The PDK used here is IHP SG13G2 with a modified .lib file: the timing, capacitance and power values were changed, while the .lef, .gds and wire RC files are unchanged. All results below are for the modified .lib, and differ from what the original PDK gives.

`config.mk`:
```
export PLATFORM = ihp-sg13g2
export DESIGN_NAME = acondicionador_entradas
export DESIGN_NICKNAME = d
export VERILOG_FILES = /design/src/rtl/acondicionador_entradas.sv
export SDC_FILE = /design/constraint.sdc
export NUM_CORES = 1
export LEC_CHECK = 0
export ABC_AREA = 1
export ABC_CLOCK_PERIOD_IN_PS = 17500
export BUFFER_PORTS_ARGS = -buffer_cell sg13g2_buf_4
export CORE_MARGIN = 25
export CORE_UTILIZATION = 61
export DETAILED_ROUTE_END_ITERATION = 10
export LIB_FILES = /design/modified/sg13g2_stdcell_typ_1p20V_25C.lib
export PLACE_DENSITY = 0.89
export SYNTH_ARGS = -nofsm -noshare
export SYNTH_HDL_FRONTEND = slang
export SYNTH_SLANG_ARGS = --single-unit
```
`constraint.sdc`:
```
create_clock -name clk -period 17.5 [get_ports clk]
set_input_delay 0.875 -clock clk [delete_from_list [all_inputs] [get_ports clk]]
set_output_delay 0.875 -clock clk [all_outputs]
set_load 0.01 [all_outputs]
```
`src/rtl/acondicionador_entradas.sv`:
```
// acondicionador_entradas: synchronizes, debounces and edge-detects the board
// buttons and switches feeding the RTC control top. Buttons arriba/abajo also
// auto-repeat while held alone.
module acondicionador_entradas #(
  parameter int unsigned DEBOUNCE_CYCLES = 1000000,
  parameter int unsigned REPEAT_DELAY    = 50000000,
  parameter int unsigned REPEAT_PERIOD   = 15000000
) (
  input  logic       clk,
  input  logic       reset,
  input  logic [3:0] push_raw,
  input  logic [3:0] sw_raw,
  output logic [3:0] push_pulse,
  output logic [3:0] sw_level,
  output logic [3:0] push_level
);

  localparam int unsigned NUM_IN  = 8;
  localparam int unsigned NUM_REP = 2;
  localparam int unsigned DB_W    = $clog2(DEBOUNCE_CYCLES) + 1;
  localparam int unsigned REP_MAX = (REPEAT_DELAY > REPEAT_PERIOD) ? REPEAT_DELAY : REPEAT_PERIOD;
  localparam int unsigned REP_W   = $clog2(REP_MAX) + 1;

  localparam logic [DB_W-1:0]  DB_LAST     = DB_W'(DEBOUNCE_CYCLES - 1);
  localparam logic [REP_W-1:0] DELAY_LAST  = REP_W'(REPEAT_DELAY - 1);
  localparam logic [REP_W-1:0] PERIOD_LAST = REP_W'(REPEAT_PERIOD - 1);

  typedef enum logic [1:0] {
    ST_IDLE   = 2'd0,
    ST_DELAY  = 2'd1,
    ST_REPEAT = 2'd2
  } rep_state_t;

  // Buttons occupy bits 3:0, switches bits 7:4 of the combined vectors.
  logic [NUM_IN-1:0] raw_all;
  logic [NUM_IN-1:0] sync_meta;
  logic [NUM_IN-1:0] sync;
  logic [NUM_IN-1:0] stable;
  logic [NUM_IN-1:0] stable_next;
  logic [DB_W-1:0]   db_cnt [NUM_IN];

  logic [3:0] push_next;
  logic [3:0] push_rise;
  logic [3:0] edge_pulse;
  logic [3:0] others;

  rep_state_t         rep_state [NUM_REP];
  logic [REP_W-1:0]   rep_cnt   [NUM_REP];
  logic [NUM_REP-1:0] rep_abort;
  logic [NUM_REP-1:0] rep_fire;
  logic [3:0]         rise_others;

  assign raw_all    = {sw_raw, push_raw};
  assign push_level = stable[3:0];
  assign sw_level   = stable[7:4];

  // Two-flop synchronizer for every raw input.
  always_ff @(posedge clk or posedge reset) begin
    if (reset) begin
      sync_meta <= '0;
      sync      <= '0;
    end else begin
      sync_meta <= raw_all;
      sync      <= sync_meta;
    end
  end

  // Stable value each input will hold after this edge; lets pulses line up with the level.
  always_comb begin
    stable_next = stable;
    for (int unsigned i = 0; i < NUM_IN; i++) begin
      if ((sync[i] != stable[i]) && (db_cnt[i] == DB_LAST)) begin
        stable_next[i] = sync[i];
      end
    end
  end

  // Per-input debounce counters and stable registers.
  always_ff @(posedge clk or posedge reset) begin
    if (reset) begin
      stable <= '0;
      for (int unsigned i = 0; i < NUM_IN; i++) begin
        db_cnt[i] <= '0;
      end
    end else begin
      stable <= stable_next;
      for (int unsigned i = 0; i < NUM_IN; i++) begin
        if ((sync[i] == stable[i]) || (db_cnt[i] == DB_LAST)) begin
          db_cnt[i] <= '0;
        end else begin
          db_cnt[i] <= db_cnt[i] + DB_W'(1);
        end
      end
    end
  end

  assign push_next = stable_next[3:0];
  assign push_rise = push_next & ~stable[3:0];

  // A press counts only if it qualifies while no other button is stable-high.
  always_comb begin
    edge_pulse = '0;
    others     = '0;
    for (int unsigned i = 0; i < 4; i++) begin
      others        = push_next;
      others[i]     = 1'b0;
      edge_pulse[i] = push_rise[i] && (others == 4'b0000);
    end
  end

  // Repeat abort/fire decisions: release or another press cancels silently.
  always_comb begin
    rep_abort   = '0;
    rep_fire    = '0;
    rise_others = '0;
    for (int unsigned i = 0; i < NUM_REP; i++) begin
      rise_others    = push_rise;
      rise_others[i] = 1'b0;
      rep_abort[i]   = !push_next[i] || (rise_others != 4'b0000);
      rep_fire[i]    = !rep_abort[i] &&
                       (((rep_state[i] == ST_DELAY)  && (rep_cnt[i] == DELAY_LAST)) ||
                        ((rep_state[i] == ST_REPEAT) && (rep_cnt[i] == PERIOD_LAST)));
    end
  end

  // Auto-repeat FSMs for arriba (bit 0) and abajo (bit 1).
  always_ff @(posedge clk or posedge reset) begin
    if (reset) begin
      for (int unsigned i = 0; i < NUM_REP; i++) begin
        rep_state[i] <= ST_IDLE;
        rep_cnt[i]   <= '0;
      end
    end else begin
      for (int unsigned i = 0; i < NUM_REP; i++) begin
        case (rep_state[i])
          ST_IDLE: begin
            rep_cnt[i] <= '0;
            if (edge_pulse[i]) begin
              rep_state[i] <= ST_DELAY;
            end
          end
          ST_DELAY: begin
            if (rep_abort[i]) begin
              rep_state[i] <= ST_IDLE;
              rep_cnt[i]   <= '0;
            end else if (rep_cnt[i] == DELAY_LAST) begin
              rep_state[i] <= ST_REPEAT;
              rep_cnt[i]   <= '0;
            end else begin
              rep_cnt[i] <= rep_cnt[i] + REP_W'(1);
            end
          end
          ST_REPEAT: begin
            if (rep_abort[i]) begin
              rep_state[i] <= ST_IDLE;
              rep_cnt[i]   <= '0;
            end else if (rep_cnt[i] == PERIOD_LAST) begin
              rep_cnt[i] <= '0;
            end else begin
              rep_cnt[i] <= rep_cnt[i] + REP_W'(1);
            end
          end
          default: begin
            rep_state[i] <= ST_IDLE;
            rep_cnt[i]   <= '0;
          end
        endcase
      end
    end
  end

  // Registered action pulses: press edges plus repeat pulses of bits 0/1.
  always_ff @(posedge clk or posedge reset) begin
    if (reset) begin
      push_pulse <= '0;
    end else begin
      push_pulse <= edge_pulse | {2'b00, rep_fire};
    end
  end

endmodule

```
`ihp-sg13g2_excerpts/config.mk`:
```
# From ihp-sg13g2/config.mk (excerpt)
# The design's config.mk overrides what is set with ?=.
export DONT_USE_CELLS += \
sg13g2_lgcp_1 \
sg13g2_sighold \
sg13g2_slgcp_1 \
sg13g2_dfrbp_2
export CORE_MARGIN ?= 17.5
export PLACE_DENSITY ?= 0.65
export MIN_ROUTING_LAYER    ?= Metal2
export MAX_ROUTING_LAYER    ?= Metal5
```
`ihp-sg13g2_excerpts/tech.lef`:
```
# From ihp-sg13g2/lef/sg13g2_tech.lef (excerpt)
LAYER Metal2
  TYPE ROUTING ;
  DIRECTION VERTICAL ;
  PITCH 0.48 ;
  WIDTH 0.20 ;
END Metal2
LAYER Metal3
  TYPE ROUTING ;
  DIRECTION HORIZONTAL ;
  PITCH 0.42 ;
  WIDTH 0.20 ;
END Metal3
LAYER Metal4
  TYPE ROUTING ;
  DIRECTION VERTICAL ;
  PITCH 0.48 ;
  WIDTH 0.20 ;
END Metal4
LAYER Metal5
  TYPE ROUTING ;
  DIRECTION HORIZONTAL ;
  PITCH 0.42 ;
  WIDTH 0.20 ;
END Metal5
# From ihp-sg13g2/lef/sg13g2_stdcell.lef (excerpt)
SITE CoreSite
  CLASS CORE ;
  SIZE 0.48 BY 3.78 ;
END CoreSite
```
`ihp-sg13g2_excerpts/setRC.tcl`:
```
# From ihp-sg13g2/setRC.tcl (excerpt)
# kohm/um and pF/um, for estimates until the routed wires are extracted.
set_layer_rc -layer Metal2 -resistance 2.53519E-03 -capacitance 1.69121E-04
set_layer_rc -layer Metal3 -resistance 1.54329E-03 -capacitance 1.82832E-04
set_layer_rc -layer Metal4 -resistance 6.31424E-04 -capacitance 1.66454E-04
set_layer_rc -layer Metal5 -resistance 6.84051E-04 -capacitance 8.57431E-05
set_wire_rc -signal -resistance 2.07259E-03 -capacitance 1.73072E-04
set_wire_rc -clock -resistance 2.48603E-03 -capacitance 1.44812E-04
```
`ihp-sg13g2_excerpts/modified/cells.lib`:
```
/* modified .lib: these are not the original PDK's values */
/* Excerpt of the modified library that the flow read. It holds, for a selection of cell families,
   the type with the most total area after synthesis of run 1. It also covers part of the worst
   setup path after synthesis of run 1. Delay tables are given for some arcs of that path, cut to
   the rows and columns near its slews and loads. Further tables are examples, with their first few
   index points only. Other cells, attributes and tables are omitted. */
/* /design/modified/sg13g2_stdcell_typ_1p20V_25C.lib (modified) */
library (sg13g2_stdcell_typ_1p20V_25C) {
  delay_model : table_lookup;
  capacitive_load_unit (1,pf);
  leakage_power_unit : "1pW";
  time_unit : "1ns";
  voltage_unit : "1V";
  nom_voltage : 1.2;
  power_lut_template (POWER_7x7ds1) {
    variable_1 : input_transition_time;
    variable_2 : total_output_net_capacitance;
  }
  lu_table_template (TIMING_DELAY_7x7ds1) {
    variable_1 : input_net_transition;
    variable_2 : total_output_net_capacitance;
  }
  power_lut_template (passive_POWER_7x1ds1) {
    variable_1 : input_transition_time;
  }
  cell (sg13g2_a21oi_1) {
    area : 9.072;
    cell_leakage_power : 72.1205;
    pin (Y) {
      direction : "output";
      function : "!((A1*A2)+B1)";
      timing () {
        related_pin : "A1";
        timing_sense : negative_unate;
        timing_type : combinational;
        cell_rise (TIMING_DELAY_7x7ds1) {
          index_1 ("0.0186, 0.0966, 0.174");
          index_2 ("0.001, 0.0234");
          values ( \
            "0.0820928, 0.31273", \
            "0.127134, 0.369533", \
            "0.151789, 0.417291" \
          );
        }
      }
    }
    pin (A1) {
      direction : "input";
      capacitance : 0.00379754;
      rise_capacitance : 0.00376226;
      fall_capacitance : 0.00383282;
    }
    pin (A2) {
      direction : "input";
      capacitance : 0.00384236;
      rise_capacitance : 0.00390073;
      fall_capacitance : 0.00378398;
    }
    pin (B1) {
      direction : "input";
      capacitance : 0.00362665;
      rise_capacitance : 0.00371549;
      fall_capacitance : 0.00353782;
    }
  }
  cell (sg13g2_and3_1) {
    area : 12.7008;
    cell_leakage_power : 98.2635;
    pin (X) {
      direction : "output";
      function : "(A*B*C)";
      timing () {
        related_pin : "A";
        timing_sense : positive_unate;
        timing_type : combinational;
        cell_rise (TIMING_DELAY_7x7ds1) {
          index_1 ("0.0186, 0.0966");
          index_2 ("0.001, 0.0234, 0.039");
          values ( \
            "0.101587, 0.187024, 0.236702", \
            "0.137521, 0.223534, 0.273538" \
          );
        }
      }
    }
    pin (A) {
      direction : "input";
      capacitance : 0.00324572;
      rise_capacitance : 0.00323661;
      fall_capacitance : 0.00325482;
    }
    pin (B) {
      direction : "input";
      capacitance : 0.00321844;
      rise_capacitance : 0.00327236;
      fall_capacitance : 0.00316453;
    }
    pin (C) {
      direction : "input";
      capacitance : 0.00322877;
      rise_capacitance : 0.00329806;
      fall_capacitance : 0.00315949;
    }
  }
  cell (sg13g2_buf_1) {
    area : 7.2576;
    cell_leakage_power : 67.2934;
    pin (X) {
      direction : "output";
      function : "A";
      timing () {
        related_pin : "A";
        timing_sense : positive_unate;
        timing_type : combinational;
        cell_rise (TIMING_DELAY_7x7ds1) {
          index_1 ("0.0186, 0.0966");
          index_2 ("0.001, 0.0234, 0.039");
          values ( \
            "0.0626231, 0.145297, 0.200203", \
            "0.104548, 0.188027, 0.243023" \
          );
        }
      }
    }
    pin (A) {
      direction : "input";
      capacitance : 0.00201442;
      rise_capacitance : 0.00204053;
      fall_capacitance : 0.0019883;
    }
  }
  cell (sg13g2_dfrbpq_1) {
    area : 48.9888;
    cell_leakage_power : 311.415;
    pin (Q) {
      direction : "output";
      function : "IQ";
      timing () {
        related_pin : "CLK";
        timing_sense : non_unate;
        timing_type : rising_edge;
        cell_rise (TIMING_DELAY_7x7ds1) {
          index_1 ("0.0186, 0.0966");
          index_2 ("0.001, 0.0234, 0.039");
          values ( \
            "0.303245, 0.429819, 0.513852", \
            "0.376133, 0.503822, 0.58808" \
          );
        }
      }
    }
    pin (CLK) {
      direction : "input";
      capacitance : 0.00371137;
      rise_capacitance : 0.00397893;
      fall_capacitance : 0.00339922;
      internal_power () {
        rise_power (passive_POWER_7x1ds1) {
          index_1 ("0.0186, 0.0966, 0.174");
          values ( \
            "0.0194424, 0.0187625, 0.0188089" \
          );
        }
      }
    }
    pin (D) {
      direction : "input";
      capacitance : 0.00190229;
      rise_capacitance : 0.00188877;
      fall_capacitance : 0.00191582;
    }
    pin (RESET_B) {
      direction : "input";
      capacitance : 0.00681612;
      rise_capacitance : 0.00682943;
      fall_capacitance : 0.00680503;
    }
    ff (IQ,IQN) {
      clear : "RESET_B'";
      clocked_on : "CLK";
      next_state : "D";
    }
  }
  cell (sg13g2_inv_1) {
    area : 5.4432;
    cell_leakage_power : 46.6224;
    pin (Y) {
      direction : "output";
      function : "!(A)";
      timing () {
        related_pin : "A";
        timing_sense : negative_unate;
        timing_type : combinational;
        cell_rise (TIMING_DELAY_7x7ds1) {
          index_1 ("0.0186, 0.0966, 0.174");
          index_2 ("0.001, 0.0234, 0.039");
          values ( \
            "0.0386616, 0.159606, 0.240898", \
            "0.0748868, 0.239473, 0.324003", \
            "0.0929835, 0.302736, 0.397126" \
          );
        }
      }
      internal_power () {
        related_pin : "A";
        rise_power (POWER_7x7ds1) {
          index_1 ("0.0186, 0.0966, 0.174");
          index_2 ("0.001, 0.0234");
          values ( \
            "0.00159429, 0.00205016", \
            "0.00159382, 0.00179639", \
            "0.00178647, 0.00173791" \
          );
        }
      }
    }
    pin (A) {
      direction : "input";
      capacitance : 0.00332624;
      rise_capacitance : 0.00338627;
      fall_capacitance : 0.00326622;
    }
  }
  cell (sg13g2_mux2_1) {
    area : 18.144;
    cell_leakage_power : 150.267;
    pin (X) {
      direction : "output";
      function : "(!S*A0)+(S*A1)";
      timing () {
        related_pin : "A0";
        timing_sense : positive_unate;
        timing_type : combinational;
        cell_rise (TIMING_DELAY_7x7ds1) {
          index_1 ("0.0186, 0.0966, 0.174");
          index_2 ("0.001, 0.0234");
          values ( \
            "0.12442, 0.235637", \
            "0.180349, 0.29209", \
            "0.218408, 0.331555" \
          );
        }
      }
    }
    pin (A0) {
      direction : "input";
      capacitance : 0.00266933;
      rise_capacitance : 0.00271009;
      fall_capacitance : 0.00262856;
    }
    pin (A1) {
      direction : "input";
      capacitance : 0.00276923;
      rise_capacitance : 0.00280982;
      fall_capacitance : 0.00272863;
    }
    pin (S) {
      direction : "input";
      capacitance : 0.0048483;
      rise_capacitance : 0.00489273;
      fall_capacitance : 0.00480387;
    }
  }
  cell (sg13g2_nand2_1) {
    area : 7.2576;
    cell_leakage_power : 47.9349;
    pin (Y) {
      direction : "output";
      function : "!(A*B)";
      timing () {
        related_pin : "A";
        timing_sense : negative_unate;
        timing_type : combinational;
        cell_rise (TIMING_DELAY_7x7ds1) {
          index_1 ("0.0966, 0.174");
          index_2 ("0.001, 0.0234, 0.039");
          values ( \
            "0.0485132, 0.143759, 0.193463", \
            "0.060139, 0.181272, 0.236912" \
          );
        }
        cell_fall (TIMING_DELAY_7x7ds1) {
          index_1 ("0.0186, 0.0966");
          index_2 ("0.001, 0.0234");
          values ( \
            "0.0334657, 0.137798", \
            "0.0587536, 0.183815" \
          );
        }
      }
    }
    pin (A) {
      direction : "input";
      capacitance : 0.00320338;
      rise_capacitance : 0.00324968;
      fall_capacitance : 0.00315708;
    }
    pin (B) {
      direction : "input";
      capacitance : 0.00330571;
      rise_capacitance : 0.00343659;
      fall_capacitance : 0.00317482;
    }
  }
  cell (sg13g2_nand3_1) {
    area : 9.072;
    pin (Y) {
      direction : "output";
      function : "!(A*B*C)";
      timing () {
        related_pin : "B";
        timing_sense : negative_unate;
        timing_type : combinational;
        cell_fall (TIMING_DELAY_7x7ds1) {
          index_1 ("0.0966, 0.174");
          index_2 ("0.001, 0.0234, 0.039");
          values ( \
            "0.088024, 0.247602, 0.351354", \
            "0.107045, 0.282618, 0.388181" \
          );
        }
      }
    }
    pin (A) {
      direction : "input";
      capacitance : 0.00319654;
      rise_capacitance : 0.00323647;
      fall_capacitance : 0.00315662;
    }
    pin (B) {
      direction : "input";
      capacitance : 0.00334053;
      rise_capacitance : 0.00345755;
      fall_capacitance : 0.00322352;
    }
    pin (C) {
      direction : "input";
      capacitance : 0.00330688;
      rise_capacitance : 0.00344128;
      fall_capacitance : 0.00317248;
    }
  }
  cell (sg13g2_nand4_1) {
    area : 10.8864;
    pin (Y) {
      direction : "output";
      function : "!(A*B*C*D)";
      timing () {
        related_pin : "A";
        timing_sense : negative_unate;
        timing_type : combinational;
        cell_fall (TIMING_DELAY_7x7ds1) {
          index_1 ("0.0966, 0.174");
          index_2 ("0.001, 0.0234");
          values ( \
            "0.092445, 0.299146", \
            "0.11289, 0.336047" \
          );
        }
      }
    }
    pin (A) {
      direction : "input";
      capacitance : 0.00318684;
      rise_capacitance : 0.00322174;
      fall_capacitance : 0.00315193;
    }
    pin (B) {
      direction : "input";
      capacitance : 0.00334148;
      rise_capacitance : 0.00344875;
      fall_capacitance : 0.0032342;
    }
    pin (C) {
      direction : "input";
      capacitance : 0.00336227;
      rise_capacitance : 0.00348365;
      fall_capacitance : 0.00324089;
    }
    pin (D) {
      direction : "input";
      capacitance : 0.00332927;
      rise_capacitance : 0.00346461;
      fall_capacitance : 0.00319394;
    }
  }
  cell (sg13g2_nor2_1) {
    area : 7.2576;
    cell_leakage_power : 40.6325;
    pin (Y) {
      direction : "output";
      function : "!(A+B)";
      internal_power () {
        related_pin : "B";
        rise_power (POWER_7x7ds1) {
          index_1 ("0.0186, 0.0966, 0.174");
          index_2 ("0.001, 0.0234, 0.039");
          values ( \
            "0.00259791, 0.00308382, 0.00308673", \
            "0.00250089, 0.00278923, 0.00283054", \
            "0.0026801, 0.00276351, 0.00278565" \
          );
        }
      }
    }
    pin (A) {
      direction : "input";
      capacitance : 0.00392248;
      rise_capacitance : 0.00388571;
      fall_capacitance : 0.00395924;
    }
    pin (B) {
      direction : "input";
      capacitance : 0.00376559;
      rise_capacitance : 0.00386067;
      fall_capacitance : 0.00367049;
    }
  }
  cell (sg13g2_nor2_2) {
    area : 10.8864;
    pin (Y) {
      direction : "output";
      function : "!(A+B)";
      timing () {
        related_pin : "B";
        timing_sense : negative_unate;
        timing_type : combinational;
        cell_rise (TIMING_DELAY_7x7ds1) {
          index_1 ("0.0186, 0.0966, 0.174, 0.3294");
          index_2 ("0.001, 0.0234");
          values ( \
            "0.0385155, 0.123153", \
            "0.0639653, 0.16522", \
            "0.077061, 0.2004", \
            "0.0952226, 0.254196" \
          );
        }
      }
    }
    pin (A) {
      direction : "input";
      capacitance : 0.00748628;
      rise_capacitance : 0.0074273;
      fall_capacitance : 0.00754526;
    }
    pin (B) {
      direction : "input";
      capacitance : 0.00722957;
      rise_capacitance : 0.00741894;
      fall_capacitance : 0.00704019;
    }
  }
  cell (sg13g2_nor2b_2) {
    area : 12.7008;
    pin (Y) {
      direction : "output";
      function : "!(A+!B_N)";
      timing () {
        related_pin : "A";
        timing_sense : negative_unate;
        timing_type : combinational;
        cell_rise (TIMING_DELAY_7x7ds1) {
          index_1 ("0.0186, 0.0966, 0.174");
          index_2 ("0.001, 0.0468");
          values ( \
            "0.0380952, 0.206978", \
            "0.0636186, 0.250781", \
            "0.076512, 0.292419" \
          );
        }
      }
    }
    pin (A) {
      direction : "input";
      capacitance : 0.00731643;
      rise_capacitance : 0.00751809;
      fall_capacitance : 0.00711478;
    }
    pin (B_N) {
      direction : "input";
      capacitance : 0.00345781;
      rise_capacitance : 0.00351528;
      fall_capacitance : 0.00340034;
    }
  }
  cell (sg13g2_o21ai_1) {
    area : 9.072;
    cell_leakage_power : 59.5208;
    pin (Y) {
      direction : "output";
      function : "!((A1+A2)*B1)";
      timing () {
        related_pin : "A1";
        timing_sense : negative_unate;
        timing_type : combinational;
        cell_rise (TIMING_DELAY_7x7ds1) {
          index_1 ("0.0186, 0.0966");
          index_2 ("0.001, 0.0234, 0.039");
          values ( \
            "0.0701836, 0.234808, 0.347533", \
            "0.100116, 0.268834, 0.381856" \
          );
        }
      }
    }
    pin (A1) {
      direction : "input";
      capacitance : 0.0034727;
      rise_capacitance : 0.00356811;
      fall_capacitance : 0.00337729;
    }
    pin (A2) {
      direction : "input";
      capacitance : 0.00344082;
      rise_capacitance : 0.00363337;
      fall_capacitance : 0.00324827;
    }
    pin (B1) {
      direction : "input";
      capacitance : 0.00330592;
      rise_capacitance : 0.00339861;
      fall_capacitance : 0.00321323;
    }
  }
  cell (sg13g2_or2_1) {
    area : 9.072;
    cell_leakage_power : 60.8944;
    pin (X) {
      direction : "output";
      function : "(A+B)";
      timing () {
        related_pin : "A";
        timing_sense : positive_unate;
        timing_type : combinational;
        cell_rise (TIMING_DELAY_7x7ds1) {
          index_1 ("0.0186, 0.0966, 0.174");
          index_2 ("0.001, 0.0234");
          values ( \
            "0.0975144, 0.21165", \
            "0.161808, 0.276848", \
            "0.20327, 0.319815" \
          );
        }
      }
    }
    pin (A) {
      direction : "input";
      capacitance : 0.00234531;
      rise_capacitance : 0.00233634;
      fall_capacitance : 0.00235428;
    }
    pin (B) {
      direction : "input";
      capacitance : 0.00218226;
      rise_capacitance : 0.00223151;
      fall_capacitance : 0.00213301;
    }
  }
  cell (sg13g2_xor2_1) {
    area : 14.5152;
    cell_leakage_power : 121.979;
    pin (X) {
      direction : "output";
      function : "(A^B)";
      timing () {
        related_pin : "A";
        timing_sense : non_unate;
        timing_type : combinational;
        cell_rise (TIMING_DELAY_7x7ds1) {
          index_1 ("0.0186, 0.0966, 0.174");
          index_2 ("0.001, 0.0234, 0.039");
          values ( \
            "0.103945, 0.337481, 0.497428", \
            "0.154591, 0.396068, 0.556536", \
            "0.185585, 0.445385, 0.607197" \
          );
        }
      }
    }
    pin (A) {
      direction : "input";
      capacitance : 0.0053431;
      rise_capacitance : 0.00540669;
      fall_capacitance : 0.0052795;
    }
    pin (B) {
      direction : "input";
      capacitance : 0.00477612;
      rise_capacitance : 0.0048516;
      fall_capacitance : 0.00470064;
    }
  }
}
```
The following results are with the modified .lib, not the original.
Yosys cells after proc, flatten, opt, wreduce, memory -nomap -nowiden:

Cells that the tools add are included.

* equality and inequality tests: 38
* muxes and demuxes: 32
* reductions and logical operators: 44
* bitwise gates (word level): 3
* add/sub/neg operators: 10

Operators by type and width (count)
* 27-bit two-way mux: 8
* 21-bit by 1-bit adder with 21-bit output, second input constant: 8
* 21-bit by 20-bit equality test with 1-bit output, second input constant: 8
* 21-bit two-way mux: 8
* 27-bit case mux with 2 select lines: 2
* 27-bit by 1-bit adder with 27-bit output, second input constant: 2
* 27-bit by 24-bit equality test with 1-bit output, second input constant: 2
* 27-bit by 26-bit equality test with 1-bit output, second input constant: 2
* 1-bit logical AND: 18
* 2-bit two-way mux: 8
* 3-bit logical NOT: 4
* 1-bit logical OR: 12
* 2-bit case mux with 3 select lines: 2
* 1-bit equality test: 8
* 1-bit != test: 8
* 2-bit != test, second input constant: 4
* 3-bit by 2-bit != test with 1-bit output, second input constant: 2
* 3-bit AND reduction: 2
* 3-bit nonzero test: 2
* 4-bit bitwise AND: 1
* 2-bit by 1-bit equality test with 1-bit output, second input constant: 2
* 2-bit equality test, second input constant: 2
* 1-bit logical NOT: 4
* 2-bit logical NOT: 2
* 3 further kinds: 6

* output and inout port bits: 12
* word-level logic and storage cells: 147
* bits of input ports: 10
* register bits after elaboration: 254

Longest topological paths before layout:

Gate-level depths: netlist of run 1.

* depth after elaboration: 9
* mapped depth: 20
* gate-level depth less buffers: 20

Worst setup path before layout of run 1:

No wires, ideal clock.

* kind: reg-to-reg
* start point: reg db_cnt[105] (netlist bit)
* end point: reg db_cnt[125] (netlist bit)
* data arrival time: 2287 ps
* buffers on the path: 0
* cell stages (with the launch flop): 17
* path slack: 14956 ps
* setup time: 257 ps
* clock period less this slack: 2544 ps
* cell sequence: dfrbpq_1 -> nand3_1 -> nor2b_2 -> nand2_2 -> nor2b_2 -> nand2_2 -> nor2b_2 -> nand2_2 -> nor2_2 -> nand3_1 -> nor2b_2 -> nand4_1 -> nor2_2 -> nand3_1 -> nand2_1 -> nand2_1 -> nor2_1

* longest elaborated chain between the ends: 3

Ends and longest elaborated chain
* start, declared: RTL line 40 `logic [DB_W-1:0] db_cnt [NUM_IN];`
* start signal, assigned by index: RTL line 91 `db_cnt[i] <= db_cnt[i] + DB_W'(1);`
* parallel branches: the longest is 2 deep, another holds 21-bit by 1-bit adder with 21-bit output
* 21-bit two-way mux *: RTL line 88 `if ((sync[i] == stable[i]) || (db_cnt[i] == DB_LAST)) begin`

Mark *: on every way between the ends.
A chain may end at the register's enable or synchronous reset.

Use of the excerpt's cells after synthesis of run 1:

Cells by type
* dfrbpq_1: count 254, area 12443.2 um^2
* nor2_1: count 206, area 1495.1 um^2
* inv_1: count 213, area 1159.4 um^2
* nand2_1: count 125, area 907.2 um^2
* o21ai_1: count 86, area 780.2 um^2
* nand4_1: count 42, area 457.2 um^2
* nor2b_2: count 34, area 431.8 um^2
* nand3_1: count 37, area 335.7 um^2
* nor2_2: count 28, area 304.8 um^2
* and3_1: count 15, area 190.5 um^2
* buf_1: count 19, area 137.9 um^2
* xor2_1: count 6, area 87.1 um^2
* a21oi_1: count 8, area 72.6 um^2
* mux2_1: count 4, area 72.6 um^2
* or2_1: count 5, area 45.4 um^2
* types not in the excerpt (16): count 257, area 2500.2 um^2
* total: count 1339, area 21420.8 um^2

Worst setup path after synthesis of run 1, arc by arc:

No wires, ideal clock.

* kind: reg-to-reg
* launch clock arrival: 0.0000 ns

Arcs
* dfrbpq_1: pins CLK to Q, edges rise to rise, input transition 0.0000 ns, fanout 4, load capacitance 0.0146 pF, arc delay 0.3628 ns
* nand3_1: pins B to Y, edges rise to fall, input transition 0.1348 ns, fanout 3, load capacitance 0.0132 pF, arc delay 0.1884 ns
* nor2b_2: pins A to Y, edges fall to rise, input transition 0.1551 ns, fanout 3, load capacitance 0.0140 pF, arc delay 0.1327 ns
* nand2_2: pins A to Y, edges rise to fall, input transition 0.1182 ns, fanout 2, load capacitance 0.0104 pF, arc delay 0.0868 ns
* nor2b_2: pins A to Y, edges fall to rise, input transition 0.0659 ns, fanout 4, load capacitance 0.0171 pF, arc delay 0.1168 ns
* nand2_2: pins A to Y, edges rise to fall, input transition 0.1164 ns, fanout 2, load capacitance 0.0104 pF, arc delay 0.0863 ns
* nor2b_2: pins A to Y, edges fall to rise, input transition 0.0656 ns, fanout 3, load capacitance 0.0140 pF, arc delay 0.1046 ns
* nand2_2: pins A to Y, edges rise to fall, input transition 0.1017 ns, fanout 2, load capacitance 0.0103 pF, arc delay 0.0826 ns
* nor2_2: pins B to Y, edges fall to rise, input transition 0.0628 ns, fanout 4, load capacitance 0.0140 pF, arc delay 0.1076 ns
* nand3_1: pins A to Y, edges rise to fall, input transition 0.1006 ns, fanout 2, load capacitance 0.0104 pF, arc delay 0.1471 ns
* nor2b_2: pins A to Y, edges fall to rise, input transition 0.1312 ns, fanout 4, load capacitance 0.0140 pF, arc delay 0.1261 ns
* nand4_1: pins A to Y, edges rise to fall, input transition 0.1139 ns, fanout 4, load capacitance 0.0171 pF, arc delay 0.2482 ns
* nor2_2: pins B to Y, edges fall to rise, input transition 0.2490 ns, fanout 5, load capacitance 0.0172 pF, arc delay 0.1876 ns
* nand3_1: pins A to Y, edges rise to fall, input transition 0.1580 ns, fanout 2, load capacitance 0.0063 pF, arc delay 0.1342 ns
* nand2_1: pins A to Y, edges fall to rise, input transition 0.1086 ns, fanout 1, load capacitance 0.0032 pF, arc delay 0.0603 ns
* nand2_1: pins A to Y, edges rise to fall, input transition 0.0464 ns, fanout 1, load capacitance 0.0037 pF, arc delay 0.0558 ns
* nor2_1: pins B to Y, edges fall to rise, input transition 0.0427 ns, fanout 1, load capacitance 0.0019 pF, arc delay 0.0594 ns

* data arrival time: 2.2872 ns
* required time: 17.2430 ns
* path slack: 14.9558 ns

The following results are with the modified .lib, not the original.
==> results.toml, run 1 <==
[setup_path]
crit_type = "input pin to async pin"
cp_data_arrival_time_ns = 3.22
cp-end-kind = "async pin"
r2r_setup_slack_ns = 14.32
cp_slowest_cell = "buf_1"
r2r_start = "db_cnt[126]"
rr_worst_depth = 13
path_common_cell = "buf_1"
crit_path_start = "reset"
slowest_delay_ns = 0.37
path_buf_inv = 8
critPathTopFamily = "buffers and inverters"
required_ns = 17.45
r2r-end = "rep_cnt[5]"
cp_cell_sequence = "buf_4 > inv_1 > buf_1 > buf_1 > buf_1 > buf_1 > buf_1 > buf_1"
cp_max_fo = 8
start_kind = "input pin"

[grt]
overflow = 0
grt_first_pass_wirelength_mm = 52.9
grt_max_degree = 9
grtUsageTotal_pct = 7.56
grt_pass1_vias = 8939
antenna_found_initial = 0

[clock_network]
clk_pin_slew_ns = 0.04
cts_resized = 0
cts_tree = "done"
clkLatencyLatePin_ns = 0.38
cts_buffers = 41
cts_sinks = 254
htreeDepth = 3
postCtsSetupBuffers = 0
cts_max_path_buffers = 3
root_buffer = "buf_8"
holdBufCountCts = 0

[sta]
rsz0062_at_grt = "no"
report.final.hold_viol_count = 0
final-setup-viol-count = 0
whs_ns = 0.388
max_slew_margin_pct = 79.2
fin_crit_ns = 3.27
setup_tns_ns = 0
fmax_ghz = 0.306
fin_ws_ns = 14.23
clock_skew_ns = 0.0142
drv_fanout = 0
fin_crit_sh_pct = 18.7
drv_slew = 0
tightest_slew_ns = 0.522

[die]
start_util_pct = 61.9
taps = 0
rows = 49
core-area_um2 = 34600
die-height_um = 237
io-pin-count = 22
die_width_um = 237
dieArea_um2 = 56400

[outcome]
status = "complete, no violations"

[route]
firstDrtPassIters = 4
drtAntennaViolNets = 0
wl_per_cell_um = 21.9
drc = 0
num_vias = 8987
drt_iter0_drc = 568
drt_wl_total_mm = 31.4
viasPerCell = 6.26

[logic_synthesis]
synth_area_per_cell_um2 = 16.0
synth_area_um2 = 21400
synth_flop_cell = "dfrbpq_1"
yosys-top-cells-count = "254 x dfrbpq_1, 213 x inv_1, 206 x nor2_1"
synth_cell_type_count = 31
ys_seq_elements = 254
yosysMostFrequentCell = "dfrbpq_1"
ys.warnings.count = 1
ys_seq_area_share_pct = 58.1
synthTopCellsByArea = "dfrbpq_1 58%, nor2_1 7.0%, inv_1 5.4%"
synthCells = 1339
synth_top_area_share_pct = 58.1
synth.largest_area_cell = "dfrbpq_1"
synth_nets = 1349

[finish]
regArea_um2 = 12400
fillers = 1489
area_delta_synth_final_pct = 10.4
layout-drive-gt1-share_pct = 11.6
multi_input_area_um2 = 7630
n_antenna_cell = 0
nets = 1447
final_util_pct = 68.4

[place]
gp_congestion = 0.452
post-place-ws_ns = 13.88
place_hpwl_mm = 22.8
io_buffers = 21

[power]
p_per_area_nw_per_um2 = 91.3
vdd_ir_drop_max_mv = 1.27
clockPowerShare_pct = 34.5
internal_power_mw = 1.96
leakage_nw = 448
seqPwrFrac_pct = 64.4
p_sw_share_pct = 9.03
switching_power_uw = 195
comb_power_share_pct = 1.2

[hold_path]
min_path_cells = 0
hold_class = "flip-flop to flip-flop"
min-delay-start = "sync_meta[6]"
hold_end = "sync[6]"

[run]
drv_cap = 0
==> power groups by stage <==
| stage | combinational [mW] | clock, mW | sequential [mW] |
|---|---|---|---|
| 2_1_floorplan | 0.0164 | 0 | 1.45 |
| 3_5_place_dp | 0.0253 | 0 | 1.40 |
| 6_report | 0.0254 | 0.745 | 1.39 |
| 5_1_grt | 0.0278 | 0.768 | 1.39 |
| 4_1_cts | 0.0256 | 0.748 | 1.39 |
| 3_3_place_gp | 0.0247 | 0 | 1.40 |
==> routing by layer <==
layer	vias up	GRT usage (%)	wire [um]
Metal4	2	0.289	1330
Metal5	-	0	6
Metal2	4054	20.4	17800
Metal1	4684	-	-
Metal3	247	10.7	12300
==> cells by family (layout without fill, tap and decap cells) <==
family                 Yosys count  after routing  share of synthesized area, %
flip-flops                     254            254                          58.1
buffers and inverters          238            335                          6.28
AND/OR/NAND/NOR                738            738                          30.6
AO/OA/AOI/OAI                   95             95                          4.04
multiplexers                     4              4                         0.339
XOR/XNOR                        10             10                         0.678
==> state kept, by name, summed over array words and instances, names as in the netlist <==
name        count
rep_state       4
stable          8
sync            8
push_pulse      4
rep_cnt        54
db_cnt        168
sync_meta       8
==> worst max-delay path by stage <==
| stage | to | slack [ns] | cells past startpoint |
|---|---|---|---|
| 2_1_floorplan | db_cnt[0] | 3.87 | 1 |
| 3_3_place_gp | rep_cnt[48] | 13.96 | 8 |
| 4_1_cts | rep_cnt[49] | 14.23 | 8 |
| 6_report | rep_cnt[49] | 14.23 | 8 |
| 3_5_place_dp | rep_cnt[48] | 13.88 | 8 |
| 5_1_grt | rep_cnt[5] | 13.99 | 13 |
==> cell usage in the layout (no fill, tap or decap), types with 32 or more instances in the layout <==
cell      count
buf_1        55
buf_16       32
dfrbpq_1    254
inv_1       213
nand2_1     125
nand2_2      34
nand3_1      37
nand4_1      42
nor2_1      206
nor2b_2      34
nor3_1      108
o21ai_1      86
==> final cells by class <==
type	count	share of cell area [%]
inverters	217	5.02
flip-flops and latches	254	52.6
multi-input cells	847	32.3
repair buffers	76	2.98
clock buffers	42	7.13
==> per-stage QoR <==
stage | instances | total power, mW | cell area, um^2
after floorplan | 1339 | 1.47 | 21400
after global placement | 1394 | 1.43 | 22000
after detailed placement | 1394 | 1.43 | 22000
after CTS | 1436 | 2.16 | 23700
after global routing | 1436 | 2.19 | 23700
final | 1436 | 2.16 | 23700
Note: power is estimated with default switching activity, not from simulation.
==> inputs of run 2 (changes only) <==
- ABC_AREA: 1 -> 0
- ABC_CLOCK_PERIOD_IN_PS: 17500 -> 3000
- CORE_UTILIZATION: 61 -> 56
- PLACE_DENSITY: 0.89 -> 0.85
- clock period: 17.5 -> 3 ns (I/O delays scaled with it)
The following results are with the modified .lib, not the original.
==> run 2 against run 1 <==
Against the previous run: final cell count down 9.1%; non-clock buffer count increased by 24; clock-buffer cell count stayed put; synthesized cell count down 5.4%; area after synthesis increased by 6.2%; clock power rose to 5.8 times the previous value; worst hold slack worse by 0.22 ns; clock skew fell by 0.0058 ns; cell area is 3.2% higher; first-iteration DRC count down 25%; die area grew 12%; via count is 8.1% lower; largest power group unchanged.
==> results.toml, run 2 <==
[power]
vdd_ir_drop_max_mv = 7.37
leakage_nw = 582
p_per_area_nw_per_um2 = 517

[clock_network]
cts_max_path_buffers = 3
htreeDepth = 3
cts_tree = "done"
cts_resized = 0
cts_buffers = 41
clk_pin_slew_ns = 0.03
postCtsSetupBuffers = 0
root_buffer = "buf_8"
cts_sinks = 254
holdBufCountCts = 8
clkLatencyLatePin_ns = 0.37

[grt]
grt_max_degree = 9
grt_first_pass_wirelength_mm = 51.6
grtUsageTotal_pct = 6.51
grt_pass1_vias = 8483
antenna_found_initial = 0
overflow = 0

[finish]
reg_top3 = "db_cnt: 168 flops, rep_cnt: 54 flops"
largest_register_ffs = 168
area_delta_synth_final_pct = 7.34
final_common_cell = "nor2_1"
regMostFlops = "db_cnt"
layout-drive-gt1-share_pct = 6.67
n_antenna_cell = 0
mostFrequentLayoutCells = "257 x nor2_1, 254 x dfrbpq_1, 110 x xor2_1"
final_util_pct = 61.8
nets = 1316

[outcome]
status = "complete, no violations"

[logic_synthesis]
synth_xor_area_share_pct = 13.9
synthTopCellsByArea = "dfrbpq_1 55%, nor2_1 8.2%, xor2_1 7.0%"
synth_area_per_cell_um2 = 18.0
synth_comb_area_leader = "simple AND/OR/NAND/NOR gates"
synth_flop_cell = "dfrbpq_1"
synth-simple-area-share_pct = 24.8
synth_area_um2 = 22800
synth_compound_area_share_pct = 0.949
synthCells = 1267
ys_seq_elements = 254
ys.warnings.count = 1
synth_nets = 1277
synth.largest_area_cell = "dfrbpq_1"
yosysMostFrequentCell = "nor2_1"
synth_top_area_share_pct = 54.7
synth_cell_type_count = 38
ys_seq_area_share_pct = 54.7
synthMuxAreaShare_pct = 0.494
yosys-top-cells-count = "257 x nor2_1, 254 x dfrbpq_1, 110 x xor2_1"

[setup_path]
critPathTopFamily = "simple AND/OR/NAND/NOR gates"
start_kind = "flip-flop"
cp_max_fo = 8
rr_worst_depth = 8
cp_data_arrival_time_ns = 2.82
r2r-end = "rep_cnt[29]"
path_buf_inv = 2
required_ns = 3.11
r2r_start = "db_cnt[147]"
cp_cell_sequence = "and4_1 > nand4_1 > nor3_1 > a21oi_2 > inv_4 > nand3b_1 > buf_1 > nor2_1"
crit_type = "flip-flop to flip-flop"
cp_slowest_cell = "dfrbpq_1"
cp-end-kind = "flip-flop"
crit_path_start = "db_cnt[147]"
r2r_setup_slack_ns = 0.29
slowest_delay_ns = 0.45

[route]
viasPerCell = 6.33
drt_wl_total_mm = 30.1
firstDrtPassIters = 5
drc = 0
drtAntennaViolNets = 0
wl_per_cell_um = 23.1
num_vias = 8260
drt_iter0_drc = 427

[sta]
whs_ns = 0.169
fmax_ghz = 0.369
tightest_slew_ns = 0.593
fin_crit_sh_pct = 90.2
final-setup-viol-count = 0
max_slew_margin_pct = 76.4
fin_ws_ns = 0.293
rsz0062_at_grt = "no"
setup_tns_ns = 0
report.final.hold_viol_count = 0
clock_skew_ns = 0.00840
drv_slew = 0
fin_crit_ns = 2.71
drv_fanout = 0

[hold_path]
hold_class = "input pin to async pin"

[die]
die_width_um = 252
io-pin-count = 22
dieArea_um2 = 63300
core-area_um2 = 39500
start_util_pct = 57.6
taps = 0
die-height_um = 252
rows = 52

[run]
drv_cap = 0

[place]
post-place-ws_ns = 0.328
io_buffers = 21
place_hpwl_mm = 22.1
gp_congestion = 0.454
==> run 2: changes by cell type after synthesis, sizes merged, moves of 27 or more <==
cell / change
nand2: -78
o21ai: -82
buf: +83
nor3: -82
nand3: +27
inv: -184
xor2: +104
xnor2: +104
nor2b: -47
==> run 2: layout make-up <==
type,count,area (um^2)
Clock buffer,42,1690
Fill cell,1825,15100
Inverter,33,203
Multi-Input combinational cell,876,9130
Sequential cell,254,12400
Timing Repair Buffer,100,960
==> run 2: power by group <==
group          switching [mW]  internal [mW]
Sequential             0.0234           8.11
Clock                    1.02           3.31
Combinational          0.0934         0.0668
Total                    1.13           11.5
==> run 2: metrics by stage <==
stage | std cells | instance area [um^2] | power, mW
final | 1305 | 24400 | 12.6
after global placement | 1255 | 22600 | 8.36
after floorplan | 1267 | 22800 | 8.34
after global routing | 1305 | 24400 | 12.8
after detailed placement | 1255 | 22600 | 8.37
after CTS | 1305 | 24400 | 12.7
==> run 2: worst max path at each step <==
stage                    to  slack, ns  depth (start not counted)
6_report        rep_cnt[29]       0.29                          8
5_1_grt         rep_cnt[29]       0.04                          8
4_1_cts         rep_cnt[29]       0.30                          8
3_5_place_dp    rep_cnt[29]       0.33                          8
3_3_place_gp    rep_cnt[10]       0.46                          8
2_1_floorplan  rep_state[0]       0.63                          8
==> run 2: routing by layer <==
metal   GRT usage [%]  wire length [um]  share of wire (%)
Metal5              0                 0                  0
Metal4              0               564                1.9
Metal2           17.3             17500                 58
Metal3           9.60             12100                 40
==> run 2: kinds of logic after synthesis <==
group           after synthesis
buf+inv                     137
mux                           6
simple gates                633
flops                       254
xor+xnor                    218
compound gates               19
==> inputs of run 3 (changes only) <==
--- a/config.mk
+++ b/config.mk
@@ -14,3 +14,3 @@
 export LIB_FILES = /design/modified/sg13g2_stdcell_typ_1p20V_25C.lib
-export PLACE_DENSITY = 0.85
+export PLACE_DENSITY = 0.82
 export SYNTH_ARGS = -nofsm -noshare
==> constraint.sdc (replaced) <==
create_clock -name clk -period 3 [get_ports clk]
set_input_delay 0.3 -clock clk [delete_from_list [all_inputs] [get_ports clk]]
set_output_delay 0.3 -clock clk [all_outputs]
set_load 0.01 [all_outputs]
The following results are with the modified .lib, not the original.
==> run 3 against run 2 <==
Against the previous run: cell area decreased by 0.48%; flip-flop and latch count unchanged; critical path type unchanged; highest routed layer is now Metal5; die area stayed put.
==> results.toml, run 3 (synthesis results as in run 2) <==
[sta]
fin_ws_ns = 0.246
rsz0062_at_grt = "no"
report.final.hold_viol_count = 0
fin_crit_ns = 2.75
fmax_ghz = 0.363
max_slew_margin_pct = 76.7
final-setup-viol-count = 0
drv_slew = 0
tightest_slew_ns = 0.583
clock_skew_ns = 0.0116
fin_crit_sh_pct = 91.8
setup_tns_ns = 0
drv_fanout = 0

[route]
drt_wl_total_mm = 29.8
wl_per_cell_um = 22.9
metal3_length_mm = 11.9
drt_iter0_drc = 470
drtAntennaViolNets = 0
metal2_length_mm = 17.3
drc = 0
wl_metal4_um = 514
num_vias = 8210
viasPerCell = 6.32
firstDrtPassIters = 6

[place]
post-place-ws_ns = 0.268
dpl.cell_count = 1257
io_buffers = 21
place_area_um2 = 22600
place_hpwl_mm = 21.8
gp_congestion = 0.447

[grt]
antenna_found_initial = 0
overflow = 0
grtUsageTotal_pct = 6.36
grt_first_pass_wirelength_mm = 50.2
grt_max_degree = 9
grt_pass1_vias = 8311

[setup_path]
slowest_delay_ns = 0.48
critPathTopFamily = "simple AND/OR/NAND/NOR gates"
path_buf_inv = 1
r2r_start = "db_cnt[105]"
cp_data_arrival_time_ns = 2.88
cp_slowest_cell = "dfrbpq_1"
cp_cell_sequence = "nand4_1 > or2_2 > or4_1 > nand3_1 > nand3b_1 > buf_1 > nor2_1"
required_ns = 3.13
cp_max_fo = 7
cp-end-kind = "flip-flop"
start_kind = "flip-flop"
crit_type = "flip-flop to flip-flop"
crit_path_start = "db_cnt[105]"

[clock_network]
clkLatencyLatePin_ns = 0.37
cts_buffers = 41
clk_pin_slew_ns = 0.03
postCtsSetupBuffers = 0
cts_sinks = 254
holdBufCountCts = 0
htreeDepth = 3
root_buffer = "buf_8"
cts_resized = 0
cts_tree = "done"
cts_max_path_buffers = 3

[finish]
final_common_cell = "nor2_1"
stdcell_count = 1299
fillers = 1855
design_area_um2 = 24300
largest_register_ffs = 168
mostFrequentLayoutCells = "257 x nor2_1, 254 x dfrbpq_1, 110 x xor2_1"
final_util_pct = 61.5
multi_input_area_um2 = 9130
n_antenna_cell = 0
regArea_um2 = 12400
area_delta_synth_final_pct = 6.82
reg_top3 = "db_cnt: 168 flops, rep_cnt: 54 flops"
layout-drive-gt1-share_pct = 6.62
nets = 1310
regMostFlops = "db_cnt"

[power]
vdd_ir_drop_max_mv = 8.25
leakage_nw = 581
p_per_area_nw_per_um2 = 519

[die]
dieArea_um2 = 63300
io-pin-count = 22
rows = 52
core-area_um2 = 39500
die-height_um = 252
start_util_pct = 57.6
die_width_um = 252
taps = 0

[hold_path]
min-delay-start = "push_raw[1]"
hold_class = "input pin to flip-flop"

[run]
drv_cap = 0

[outcome]
status = "complete, no violations"
run 3: changes by cell type in the layout (fill, tap and decap cells not counted), sizes merged:
cell | previous run | this run
dlygate4sd3 | 8 | 0
buf | 134 | 136
run 3: through the flow:
stage,hold slack [ns],power (mW)
after global placement,0.370,8.36
after floorplan,0.363,8.34
after CTS,0.0319,12.6
final,0.0621,12.6
after detailed placement,0.371,8.37
after global routing,0.0150,12.8
run 3: area by class of cell:
type,count,area share (%)
Clock buffer,42,6.94
Sequential cell,254,51.2
Multi-Input combinational cell,876,37.6
Inverter,33,0.836
Timing Repair Buffer,94,3.46
run 3: report_power, final:
group	internal, mW	switching [mW]
combinational	0.0559	0.0926
sequential	8.11	0.0227
clock	3.31	1.02
run 3: path summary, 6_finish.rpt:
kind                                     end  slack (ns)  depth (start not counted)
worst max-delay path             rep_cnt[38]        0.25                          7
worst max register to register   rep_cnt[38]        0.25                          7
min in group asynchronous         db_cnt[82]        0.54                          3
max in group asynchronous       sync_meta[4]        1.68                          5
worst min register to register       sync[0]        0.39                          0
worst min-delay path            sync_meta[1]        0.06                          1
run 3: worst reg2reg max path, stage by stage (launching register included):
cell      delay [ns]
dfrbpq_1        0.48
nand4_1         0.36
or2_2           0.41
or4_1           0.47
nand3_1         0.22
nand3b_1        0.25
buf_1           0.24
nor2_1          0.09
run 3: layer usage:
layer / up-vias / global-route usage [%] / share of wire, %
Metal1: 4429 / - / -
Metal2: 3669 / 17.1 / 58
Metal3: 110 / 9.21 / 40
Metal4: 2 / 0.00689 / 1.7
Metal5: - / 0 / 0.060
